## src/rtl/pe_array_pkg.sv

```systemverilog
// Shared definitions for the PE-array bus controller: FSM encoding,
// default bus widths and a one-hot decode helper.
package pe_array_pkg;

  localparam int DEFAULT_ID_WIDTH   = 8;
  localparam int DEFAULT_DATA_WIDTH = 16;
  localparam int ONEHOT_MAX         = 64;

  typedef enum logic [1:0] {
    ST_IDLE = 2'd0,
    ST_CFG  = 2'd1,
    ST_RUN  = 2'd2
  } state_t;

  // Callers truncate the result to their own vector width.
  function automatic logic [ONEHOT_MAX-1:0] onehot(input int unsigned idx);
    logic [ONEHOT_MAX-1:0] one;
    one = {{(ONEHOT_MAX-1){1'b0}}, 1'b1};
    return one << idx;
  endfunction

endpackage

```

## src/rtl/rr_arbiter.sv

```systemverilog
// Combinational round-robin arbiter: the search begins one slot after ptr
// and the first active request found receives a one-hot grant.
module rr_arbiter #(
  parameter int N = 4
) (
  input  logic [N-1:0]         req,
  input  logic [$clog2(N)-1:0] ptr,
  output logic [N-1:0]         grant
);

  localparam int PW = $clog2(N);

  logic          found;
  logic [PW-1:0] sel;
  int            idx;

  always_comb begin
    grant = '0;
    found = 1'b0;
    sel   = '0;
    idx   = 0;
    for (int k = 1; k <= N; k++) begin
      idx = (int'(ptr) + k) % N;
      sel = PW'(idx);
      if (!found && req[sel]) begin
        grant[sel] = 1'b1;
        found      = 1'b1;
      end
    end
  end

endmodule

```

## src/rtl/pe_bus_scheduler.sv

```systemverilog
// Broadcast-bus controller for the router row: programs router IDs one at a
// time, then round-robin arbitrates packet requesters onto the shared bus.
module pe_bus_scheduler
  import pe_array_pkg::*;
#(
  parameter int DATA_WIDTH = DEFAULT_DATA_WIDTH,
  parameter int ID_WIDTH   = DEFAULT_ID_WIDTH,
  parameter int NUM_PE     = 16,
  parameter int NUM_REQ    = 4
) (
  input  logic                          clk,
  input  logic                          rst,
  input  logic                          cfg_start,
  input  logic                          cfg_valid,
  input  logic [ID_WIDTH-1:0]           cfg_id,
  output logic                          cfg_ready,
  output logic                          cfg_done,
  input  logic [NUM_REQ-1:0]            req_valid,
  input  logic [NUM_REQ*ID_WIDTH-1:0]   req_src_id,
  input  logic [NUM_REQ*DATA_WIDTH-1:0] req_data,
  input  logic [NUM_REQ-1:0]            req_last,
  output logic [NUM_REQ-1:0]            req_ready,
  output logic                          config_state,
  output logic [NUM_PE-1:0]             ce,
  output logic [ID_WIDTH-1:0]           dest_id,
  output logic [ID_WIDTH-1:0]           source_id,
  output logic [DATA_WIDTH-1:0]         bus_data_in,
  output logic                          bus_data_valid,
  output logic                          busy,
  output logic [1:0]                    fsm_state
);

  localparam int CW = (NUM_PE > 1) ? $clog2(NUM_PE) : 1;
  localparam int PW = $clog2(NUM_REQ);

  // Handshake: a word/beat transfers in any cycle where valid && ready are
  // both high on the rising edge; ready never depends on registered data.
  state_t              state, state_n;
  logic [CW-1:0]       cnt;
  logic [PW-1:0]       rr, lock_idx, win_idx;
  logic                locked, cfg_pend, cfg_pend_n;
  logic                cfg_acc, cfg_last, accept, beat_last;
  logic [NUM_REQ-1:0]  grant;

  rr_arbiter #(.N(NUM_REQ)) u_arb (
    .req   (req_valid),
    .ptr   (rr),
    .grant (grant)
  );

  assign busy      = (state == ST_CFG) || locked;
  assign fsm_state = state;

  always_comb begin
    cfg_ready = (state == ST_CFG);
    cfg_acc   = cfg_valid && cfg_ready;
    cfg_last  = cfg_acc && (cnt == CW'(NUM_PE - 1));

    // A pending reconfiguration suppresses any fresh grant on that cycle.
    req_ready = '0;
    if (state == ST_RUN) begin
      if (locked) begin
        req_ready = NUM_REQ'(onehot(32'(lock_idx)));
      end else if (!cfg_start) begin
        req_ready = grant;
      end
    end

    win_idx = '0;
    for (int k = 0; k < NUM_REQ; k++) begin
      if (req_ready[k]) win_idx = PW'(k);
    end
    accept    = |(req_valid & req_ready);
    beat_last = accept && req_last[win_idx];

    state_n = state;
    case (state)
      ST_IDLE: if (cfg_start) state_n = ST_CFG;
      ST_CFG:  if (cfg_last) state_n = ST_RUN;
      ST_RUN: begin
        if ((!locked && cfg_start) || (beat_last && (cfg_pend || cfg_start)))
          state_n = ST_CFG;
      end
      default: state_n = ST_IDLE;
    endcase

    cfg_pend_n = (state == ST_RUN) && (state_n == ST_RUN) &&
                 (cfg_pend || (locked && cfg_start));
  end

  always_ff @(posedge clk or posedge rst) begin
    if (rst) begin
      state          <= ST_IDLE;
      cnt            <= '0;
      rr             <= PW'(NUM_REQ - 1);
      lock_idx       <= '0;
      locked         <= 1'b0;
      cfg_pend       <= 1'b0;
      cfg_done       <= 1'b0;
      config_state   <= 1'b0;
      ce             <= '0;
      dest_id        <= '0;
      source_id      <= '0;
      bus_data_in    <= '0;
      bus_data_valid <= 1'b0;
    end else begin
      state          <= state_n;
      cfg_pend       <= cfg_pend_n;
      cfg_done       <= cfg_last;
      bus_data_valid <= accept;

      if (accept) begin
        bus_data_in <= req_data[int'(win_idx)*DATA_WIDTH +: DATA_WIDTH];
        source_id   <= req_src_id[int'(win_idx)*ID_WIDTH +: ID_WIDTH];
        if (req_last[win_idx]) begin
          locked <= 1'b0;
          rr     <= win_idx;
        end else begin
          locked   <= 1'b1;
          lock_idx <= win_idx;
        end
      end

      if (state_n == ST_CFG && state != ST_CFG) begin
        cnt <= '0;
      end else if (cfg_acc) begin
        cnt <= cnt + CW'(1);
      end

      // Router-facing outputs follow the state being left this cycle, so the
      // last config word is still visible in the first RUN cycle.
      case (state)
        ST_IDLE: begin
          config_state <= (state_n == ST_CFG);
          ce           <= '0;
        end
        ST_CFG: begin
          config_state <= 1'b1;
          if (cfg_acc) begin
            ce      <= NUM_PE'(onehot(32'(cnt)));
            dest_id <= cfg_id;
          end else begin
            ce <= '0;
          end
        end
        ST_RUN: begin
          if (state_n == ST_CFG) begin
            config_state <= 1'b1;
            ce           <= '0;
          end else begin
            config_state <= 1'b0;
            ce           <= '1;
          end
        end
        default: begin
          config_state <= 1'b0;
          ce           <= '0;
        end
      endcase
    end
  end

endmodule

```

## config.mk

```make
export PLATFORM = ihp-sg13g2
export DESIGN_NAME = pe_bus_scheduler
export DESIGN_NICKNAME = d
export VERILOG_FILES = /design/src/rtl/pe_array_pkg.sv /design/src/rtl/rr_arbiter.sv /design/src/rtl/pe_bus_scheduler.sv
export SDC_FILE = /design/constraint.sdc
export NUM_CORES = 1
export LEC_CHECK = 0
export BUFFER_PORTS_ARGS = -buffer_cell sg13g2_buf_2
export CAP_MARGIN = 20
export CELL_PAD_IN_SITES_DETAIL_PLACEMENT = 0
export CELL_PAD_IN_SITES_GLOBAL_PLACEMENT = 1
export CORE_UTILIZATION = 34
export CTS_CLUSTER_DIAMETER = 150
export DETAILED_ROUTE_END_ITERATION = 16
export PLACE_DENSITY_LB_ADDON = 0.2
export SYNTH_ARGS = -nofsm -noshare
export SYNTH_HDL_FRONTEND = slang
export SYNTH_SLANG_ARGS = --single-unit
```

## constraint.sdc

```tcl
create_clock -name clk -period 1.5 [get_ports clk]
set_input_delay 0.075 -clock clk [delete_from_list [all_inputs] [get_ports clk]]
set_output_delay 0.075 -clock clk [all_outputs]
set_load 0.005 [all_outputs]
```

==> results of run 1 <==
==> routing by layer <==
metal	up-vias	share of wire [%]	GRT usage (%)
Metal5	-	0	0
Metal4	0	2.0	0.0769
Metal3	93	42	13.2
Metal2	1848	56	21.7
Metal1	2048	-	-
==> critical path: stages (launching register included) <==
cell,delay [ps]
dfrbpq_2,210
nor2b_2,100
o21ai_1,100
a21o_1,140
nand3b_1,190
mux2_1,190
a221oi_1,240
a221oi_1,130
buf_2,140
buf_8,90
o21ai_1,40
==> cell type report <==
cell class / instances / share of cell area (%)
timing repair buffer: 337 / 36.8
clock buffer: 17 / 3.73
sequential: 62 / 28.9
multi-input combinational: 280 / 29.6
clock inverter: 2 / 0.104
inverter: 11 / 0.864
==> cells in the mapped netlist (2+ instances only) <==
cell type and instances:
buf_16 2, nand2_1 33, nor2b_1 10, nor2_1 15
nand2b_1 7, nand3b_1 2, buf_4 3, xor2_1 3
buf_1 21, and2_1 5, inv_1 11, a21oi_1 55
nand4_1 2, and4_1 3, dfrbpq_1 62, a21o_1 26
or2_1 6, nand3_1 8, o21ai_1 58, a221oi_1 4
nor3_1 2, mux2_1 35
==> logic make-up (layout without fill, tap and decap cells) <==
family,Yosys count,count (layout),share of synthesized area (%)
buffers and inverters,38,367,5.60
xor gates and xnor gates,4,4,0.915
and+or+nand+nor,97,97,13.2
AOI/OAI and AO/OA,144,144,22.4
DFF,62,62,47.9
muxes,35,35,10.0
==> stage by stage <==
stage	hold slack (ps)	setup TNS, ps
after floorplan	206	-3100
after global placement	269	-7280
after detailed placement	271	-8210
after CTS	1.93	-3860
after global routing	-1.71	-11710
final	14.0	-7010
==> power breakdown <==
group / total, W / switching (W) / internal [W]
sequential: 0.00320 / 0.000211 / 0.00298
clock: 0.00127 / 0.000466 / 0.000805
combinational: 0.00150 / 0.000656 / 0.000845
==> sequential cells by signal, indices dropped and copies added, names as in the netlist <==
register	flops
fsm_state	1
config_state	1
cfg_done	1
dest_id	8
lock_idx	2
cnt	4
bus_data_valid	1
bus_data_in	16
locked	1
rr	2
ce	16
source_id	8
cfg_pend	1
==> layout by cell type, fill, tap and decap left out, types with 23 or more instances in the layout <==
cell,Yosys,final
buf_2,1,196
buf_1,21,74
dfrbpq_1,62,60
o21ai_1,58,58
a21oi_1,55,39
buf_8,0,36
mux2_1,35,35
dlygate4sd3_1,0,31
a21o_1,26,26
nand2_1,33,23
==> final timing paths <==
kind                                           from                     endpoint  slack, ps  cells past startpoint
setup / recovery                  rr[1]$_DFFE_PP1P_              ce[9]$_DFF_PP0_       -210                     10
hold / removal                         req_data[43]  bus_data_in[11]$_DFFE_PP0P_         10                      4
setup reg to reg                  rr[1]$_DFFE_PP1P_              ce[9]$_DFF_PP0_       -210                     10
max in group asynchronous                       rst              ce[1]$_DFF_PP0_        970                      4
min in group asynchronous                       rst   bus_data_in[7]$_DFFE_PP0P_        120                      2
hold reg to reg            source_id[3]$_DFFE_PP0P_     source_id[3]$_DFFE_PP0P_        310                      1
==> what timing repair did <==
item                                    4_1_cts  5_1_grt
hold endpoints to repair                     28        3
hold buffers                                 28        3
setup buffers                                20       21
resized for setup                            17       82
pin swaps                                     8       27
endpoints found under the setup margin       53       55
==> impl_metrics.ini, run 1 <==
[outcome]
status = complete, but fails checks
violations = max-fanout violations, negative setup slack

[global_routing]
grt_pass1_wl_um = 28100
grt_overflow = 0
grt_max_degree = 17
grt_antenna_before_repair = 0
grt_pass1_vias = 4116
grtUsageTotal_pct = 8.51

[clock_network]
numCtsBuffers = 17
h-tree-depth = 4
cts_tree = built
clk_root_buffer_cell = buf_4
clockBufferDepth = 2
clk_latency_ps = 330
cts.sinks = 62
path_clk_slew_ps = 30

[logic_synthesis]
ys_ff_latch = 62
synth_area_leaders = dfrbpq_1 (48%), mux2_1 (10%), o21ai_1 (8.3%)
ys_warn_count = 1
syn-cell-area_sq_um = 6340
synth.avg_cell_area_sq_um = 16.7
yosysUniqueCellTypes = 29
syn-num-nets = 496
synth_top_area_share_pct = 47.9
yosys.area.top_type = dfrbpq_1
synth_ff_type = dfrbpq_1
postSynthCellCount = 380
ys_seq_area_share_pct = 47.9

[timing]
fin_ws_ps = -213
post-route-period-util_pct = 114
relSlewSlack_pct = 86.1
hold_viol = 0
rsz0062_at_grt = yes
tightest_slew_ps = 349
finClkSkew_ps = 4.74
finalSetupViolCount = 53
drv_fanout = 1
drv_slew = 0
fmax_mhz = 584
final.min_clock_period_ps = 1710

[layout]
nets = 825
design_area_sq_um = 10500
stdcell_count = 709
fin_util_pct = 58.2
fillCellCount = 966
layout-drive-gt1-share_pct = 40.9
multi_input_area_sq_um = 3110
seq_area_sq_um = 3040
syn_to_final_growth_pct = 65.6
n_antenna_cell = 0

[worst_setup_path]
worstPathRequired_ps = 1680
setup.worst_path.class = reg -> reg
crit_path_start_kind = flip-flop
crit_path_end_kind = flip-flop
cp.arrival_ps = 1890
cp_max_fo = 8

[drt]
drcViolationCount = 0
routed_wirelength_um = 19400
metal4_length_um = 380
drtPass1Iterations = 4
drtAntennaViolNets = 0
routedWlPerCell_um = 27.4
drt-metal2-wl_um = 10800
dr_wl_metal3_um = 8200
drt-initial-drc-count = 170
viasPerCell = 5.63
vias = 3989

[placed_design]
dp_hpwl_um = 14900
port_buffers = 174
place_inst = 622
gp_congestion = 0.611
dp_slack_ps = -205
dpl_cell_area_sq_um = 8620

[power_and_ir_drop]
ir_drop_mv = 8.57
total_power_w = 0.00597
p_leak_nw = 570
power_density_nw_per_um2 = 568

[min_path]
hp-class = in -> reg

[floorplan]
num_tap_cells = 0
die-area_sq_um = 29400
die_h_um = 172
std_cell_rows = 35
dieWidth_um = 172
io_pins = 175
core-area_sq_um = 18000
initial_utilization_pct = 35.2

[job]
cap_violations = 0
Power figures use the tool's default switching activity.
==> inputs of run 2 (changes only) <==
--- a/config.mk
+++ b/config.mk
@@ -13,6 +13,7 @@
 export CTS_CLUSTER_DIAMETER = 150
 export DETAILED_ROUTE_END_ITERATION = 16
 export PLACE_DENSITY_LB_ADDON = 0.2
+export SKIP_LAST_GASP = 1
 export SYNTH_ARGS = -nofsm -noshare
 export SYNTH_HDL_FRONTEND = slang
 export SYNTH_SLANG_ARGS = --single-unit
==> run 2 against run 1 <==
Clock power about the same. Maximum frequency up 0.97%. First-iteration DRC count up 8.2%. Non-clock buffer count unchanged. Final area down 0.17%. Via count down 0.38%. Utilization down 0.10 points. Highest routed layer unchanged. Setup slack better by 16 ps. The run still ends with max-fanout violations, negative setup slack unresolved. Cell count unchanged. Global-route usage unchanged. Total power about the same.
==> impl_metrics.ini, run 2 (synthesis results as in run 1) <==
[power_and_ir_drop]
total_power_w = 0.00597
ir_drop_mv = 8.60
p_leak_nw = 571
power_density_nw_per_um2 = 569

[drt]
metal4_length_um = 526
drcViolationCount = 0
routedWlPerCell_um = 27.3
vias = 3974
viasPerCell = 5.61
drtPass1Iterations = 4
drt-metal2-wl_um = 10600
routed_wirelength_um = 19400
drt-initial-drc-count = 184
dr_wl_metal3_um = 8220
drtAntennaViolNets = 0

[worst_setup_path]
setup.worst_path.class = reg -> reg
cp-endpoint = ce[9]$_DFF_PP0_
cp.arrival_ps = 1880
crit_path_end_kind = flip-flop
r2r_cells = 10
r2r_slack_ps = -200
worstPathRequired_ps = 1680
r2r-start = rr[1]$_DFFE_PP1P_
cp_max_fo = 8
critPathLaunch = rr[1]$_DFFE_PP1P_
reg2reg_to = ce[9]$_DFF_PP0_
crit_path_start_kind = flip-flop

[layout]
n_antenna_cell = 0
multi_input_area_sq_um = 3110
seq_area_sq_um = 3040
final_common_cell = buf_2
fillCellCount = 967
design_area_sq_um = 10500
syn_to_final_growth_pct = 65.3
layout-drive-gt1-share_pct = 40.8
final_cell_mix = buf_2 (195), buf_1 (75), dfrbpq_1 (60)
top_regs = bus_data_in: 16 flops, ce: 16 flops
nets = 825

[timing]
fin_ws_ps = -197
finalSetupViolCount = 53
relSlewSlack_pct = 86.3
finClkSkew_ps = 5.33
fmax_mhz = 589
drv_fanout = 1
hold_viol = 0
tightest_slew_ps = 344
rsz0062_at_grt = yes
post-route-period-util_pct = 113
final.min_clock_period_ps = 1700
drv_slew = 0

[floorplan]
die_h_um = 172
std_cell_rows = 35
core-area_sq_um = 18000
dieWidth_um = 172
io_pins = 175
initial_utilization_pct = 35.2
num_tap_cells = 0
die-area_sq_um = 29400

[clock_network]
clk_root_buffer_cell = buf_4
cts_tree = built
clockBufferDepth = 2
h-tree-depth = 4
clk_latency_ps = 330
numCtsBuffers = 17
path_clk_slew_ps = 30
cts.sinks = 62

[job]
cap_violations = 0

[global_routing]
grt_max_degree = 17
grt_antenna_before_repair = 0
grt_pass1_vias = 4116
grt_pass1_wl_um = 28100
grt_overflow = 0
grtUsageTotal_pct = 8.51

[outcome]
violations = max-fanout violations, negative setup slack
status = complete, but fails checks

[min_path]
hp-class = in -> reg

[placed_design]
dp_hpwl_um = 14900
port_buffers = 174
gp_congestion = 0.611
dpl_cell_area_sq_um = 8620
run 2: cell count changes in the layout (fill, tap and decap cells not counted):
cell    delta
buf_2      -1
inv_16     -1
buf_1      +1
inv_8      +1
run 2: worst min-delay path by stage:
stage	to	startpoint	slack, ps	cells past startpoint
finish	bus_data_in[11]$_DFFE_PP0P_	req_data[43]	10	4
global route	bus_data_in[11]$_DFFE_PP0P_	req_data[43]	-2	4
CTS	bus_data_in[12]$_DFFE_PP0P_	req_data[44]	2	4
detailed placement	dest_id[1]$_DFFE_PP0P_	cfg_id[1]	270	2
global placement	dest_id[6]$_DFFE_PP0P_	cfg_id[6]	270	2
floorplan	dest_id[0]$_DFFE_PP0P_	cfg_id[0]	210	1
run 2: area by class of cell:
type	instances	area share [%]
multi-input combinational	280	29.6
sequential	62	29.0
inverter	11	0.709
timing repair buffer	337	36.8
clock inverter	2	0.104
clock buffer	17	3.74
run 2: timing repair:
item,4_1_cts,5_1_grt
endpoints found under the setup margin,53,55
hold buffers,28,3
setup buffers,20,21
endpoints found under the hold margin,28,3
gates resized for setup,17,80
pin swaps,8,20
run 2: stage by stage:
stage	setup WS [ps]	TNS [ps]	utilization (%)	instances	hold WS, ps
after floorplan	-201	-3100	-	380	206
after global placement	-196	-7280	47.8	622	269
after detailed placement	-205	-8210	47.8	622	271
after CTS	-123	-3860	53.8	689	1.93
after global routing	-298	-11850	58.1	709	-1.70
final	-197	-6830	58.1	709	12.7
run 2: power breakdown:
part	internal, W	switching (W)
sequential	0.00298	0.000211
clock	0.000805	0.000470
combinational	0.000842	0.000653
total	0.00463	0.00133
run 2: per-layer routing:
metal / up-vias / part of all wire [%] / global-route usage [%]
Metal1: 2049 / - / -
Metal2: 1828 / 55 / 21.7
Metal3: 97 / 42 / 13.2
Metal4: 0 / 2.7 / 0.0769
Metal5: - / 0 / 0
run 2: critical path, cell delays in order (launching register included):
cell,delay (ps)
dfrbpq_2,220
nor2b_2,100
o21ai_1,100
a21o_1,140
nand3b_1,190
mux2_1,190
a221oi_1,220
a221oi_1,120
buf_2,140
buf_8,90
o21ai_1,40
==> inputs of run 3 (changes only) <==
--- a/config.mk
+++ b/config.mk
@@ -13,6 +13,8 @@
 export CTS_CLUSTER_DIAMETER = 150
 export DETAILED_ROUTE_END_ITERATION = 16
 export PLACE_DENSITY_LB_ADDON = 0.2
+export REMOVE_ABC_BUFFERS = 1
+export SETUP_SLACK_MARGIN = 0.02
 export SKIP_LAST_GASP = 1
 export SYNTH_ARGS = -nofsm -noshare
 export SYNTH_HDL_FRONTEND = slang
==> run 3 against run 2 <==
The flow still finishes with violations (max-fanout violations, negative setup slack). Cell count shrank 2.4%. Maximum frequency increased by 0.54%. Critical path depth rose by 1. Global-route usage shrank 0.22 points. Largest power group unchanged. Final area down 5.6%. Clock skew hardly changed. Wire length down 4.7%. Sequential power about the same. Critical endpoint unchanged. Sequential cell count stayed put.
==> impl_metrics.ini, run 3 (synthesis results as in run 1) <==
[power_and_ir_drop]
seqPwrFrac_pct = 53.5
p_leak_nw = 586
p_sw_w = 0.00131
p_comb_share_pct = 24.9
power_density_nw_per_um2 = 601
clockPowerShare_pct = 21.6
ir_drop_mv = 6.78
intPower_w = 0.00464
p_sw_share_pct = 21.9

[clock_network]
cts.sinks = 62
cts_tree = built
numCtsBuffers = 17
clk_latency_ps = 330
path_clk_slew_ps = 30
clockBufferDepth = 2
clk_root_buffer_cell = buf_4
h-tree-depth = 4

[drt]
drt-metal2-wl_um = 9880
drcViolationCount = 0
dr_wl_metal3_um = 8420
vias = 3798
metal4_length_um = 157
viasPerCell = 5.49
drtPass1Iterations = 4
routedWlPerCell_um = 26.7
drtAntennaViolNets = 0
routed_wirelength_um = 18500
drt-initial-drc-count = 141

[global_routing]
grt_max_degree = 17
grt_pass1_wl_um = 27300
grtUsageTotal_pct = 8.29
grt_antenna_before_repair = 0
grt_pass1_vias = 4043
grt_overflow = 0

[floorplan]
dieWidth_um = 172
io_pins = 175
die-area_sq_um = 29400
std_cell_rows = 35
die_h_um = 172
num_tap_cells = 0
initial_utilization_pct = 35.2
core-area_sq_um = 18000

[worst_setup_path]
crit_path_start_kind = flip-flop
setup.worst_path.class = reg -> reg
worstPathRequired_ps = 1700
cp_max_fo = 7
cp.arrival_ps = 1890
crit_path_end_kind = flip-flop

[timing]
rsz0062_at_grt = yes
finClkSkew_ps = 5.58
post-route-period-util_pct = 112
final.min_clock_period_ps = 1690
hold_viol = 0
drv_fanout = 1
fin_ws_ps = -187
relSlewSlack_pct = 87.5
setup-tns-final_ps = -4750
holdWs_ps = 9.38
tightest_slew_ps = 314
drv_slew = 0
finalSetupViolCount = 50
fmax_mhz = 593

[layout]
final_cell_mix = buf_2 (189), buf_1 (66), dfrbpq_1 (61)
n_antenna_cell = 0
stdcell_count = 692
fin_util_pct = 54.9
nets = 808
top_regs = bus_data_in: 16 flops, ce: 16 flops
final_common_cell = buf_2
syn_to_final_growth_pct = 56.0
layout-drive-gt1-share_pct = 37.0
fillCellCount = 1041

[placed_design]
gp_congestion = 0.600
dp_hpwl_um = 14500
port_buffers = 174
place_inst = 625

[job]
cap_violations = 0

[min_path]
hp-class = in -> reg

[outcome]
violations = max-fanout violations, negative setup slack
status = complete, but fails checks
run 3: stage by stage:
stage	area (sq um)	worst slack (ps)	power, W
finish	9900	-187	0.00595
floorplan	6050	-849	0.00377
CTS	9710	-159	0.00592
global placement	8520	-157	0.00453
detailed placement	8520	-272	0.00455
global route	9900	-256	0.00624
run 3: final cells by class:
| cell class | count | area [sq um] | share of cell area (%) |
|---|---|---|---|
| Inverter | 11 | 65.3 | 0.660 |
| Timing Repair Buffer | 320 | 3390 | 34.2 |
| Multi-Input combinational cell | 280 | 3000 | 30.3 |
| Clock buffer | 17 | 392 | 3.96 |
| Clock inverter | 2 | 10.9 | 0.110 |
| Sequential cell | 62 | 3040 | 30.7 |
run 3: layer usage:
layer   track usage, %  share of wire [%]  vias up
Metal3            13.7                 46       46
Metal2            20.1                 54     1737
Metal4               0               0.85        0
Metal1               -                  -     2015
Metal5               0                  0        -
run 3: final timing paths:
check                                            start                           to  slack (ps)  cells past startpoint
setup / recovery                     rr[1]$_DFFE_PP1P_              ce[9]$_DFF_PP0_        -190                     11
hold / removal                          req_src_id[17]     source_id[1]$_DFFE_PP0P_           9                      4
setup reg to reg                     rr[1]$_DFFE_PP1P_              ce[9]$_DFF_PP0_        -190                     11
hold reg to reg            bus_data_in[15]$_DFFE_PP0P_  bus_data_in[15]$_DFFE_PP0P_         310                      1
max in group asynchronous                          rst     bus_data_valid$_DFF_PP0_         580                      5
min in group asynchronous                          rst     source_id[2]$_DFFE_PP0P_         380                      3
run 3: worst max-delay path: stages, from the launching register on:
cell	delay, ps
dfrbpq_2	210
nor2b_1	100
o21ai_1	130
a21o_1	150
nand3b_1	180
mux2_1	190
a221oi_1	70
buf_2	110
a221oi_1	140
buf_4	160
buf_8	90
o21ai_1	50
run 3: power groups by stage:
stage | logic [W] | registers [W] | clock network [W]
after CTS | 0.00143 | 0.00319 | 0.00131
after detailed placement | 0.00135 | 0.00320 | 0
after global routing | 0.00163 | 0.00323 | 0.00138
after global placement | 0.00134 | 0.00319 | 0
after floorplan | 0.000566 | 0.00320 | 0
final | 0.00148 | 0.00318 | 0.00129
run 3: repair_timing:
action	CTS	global route
setup buffers	12	8
setup endpoints to repair	53	54
hold endpoints to repair	29	3
pin swaps	13	13
hold buffers	29	3
resized for setup	36	17
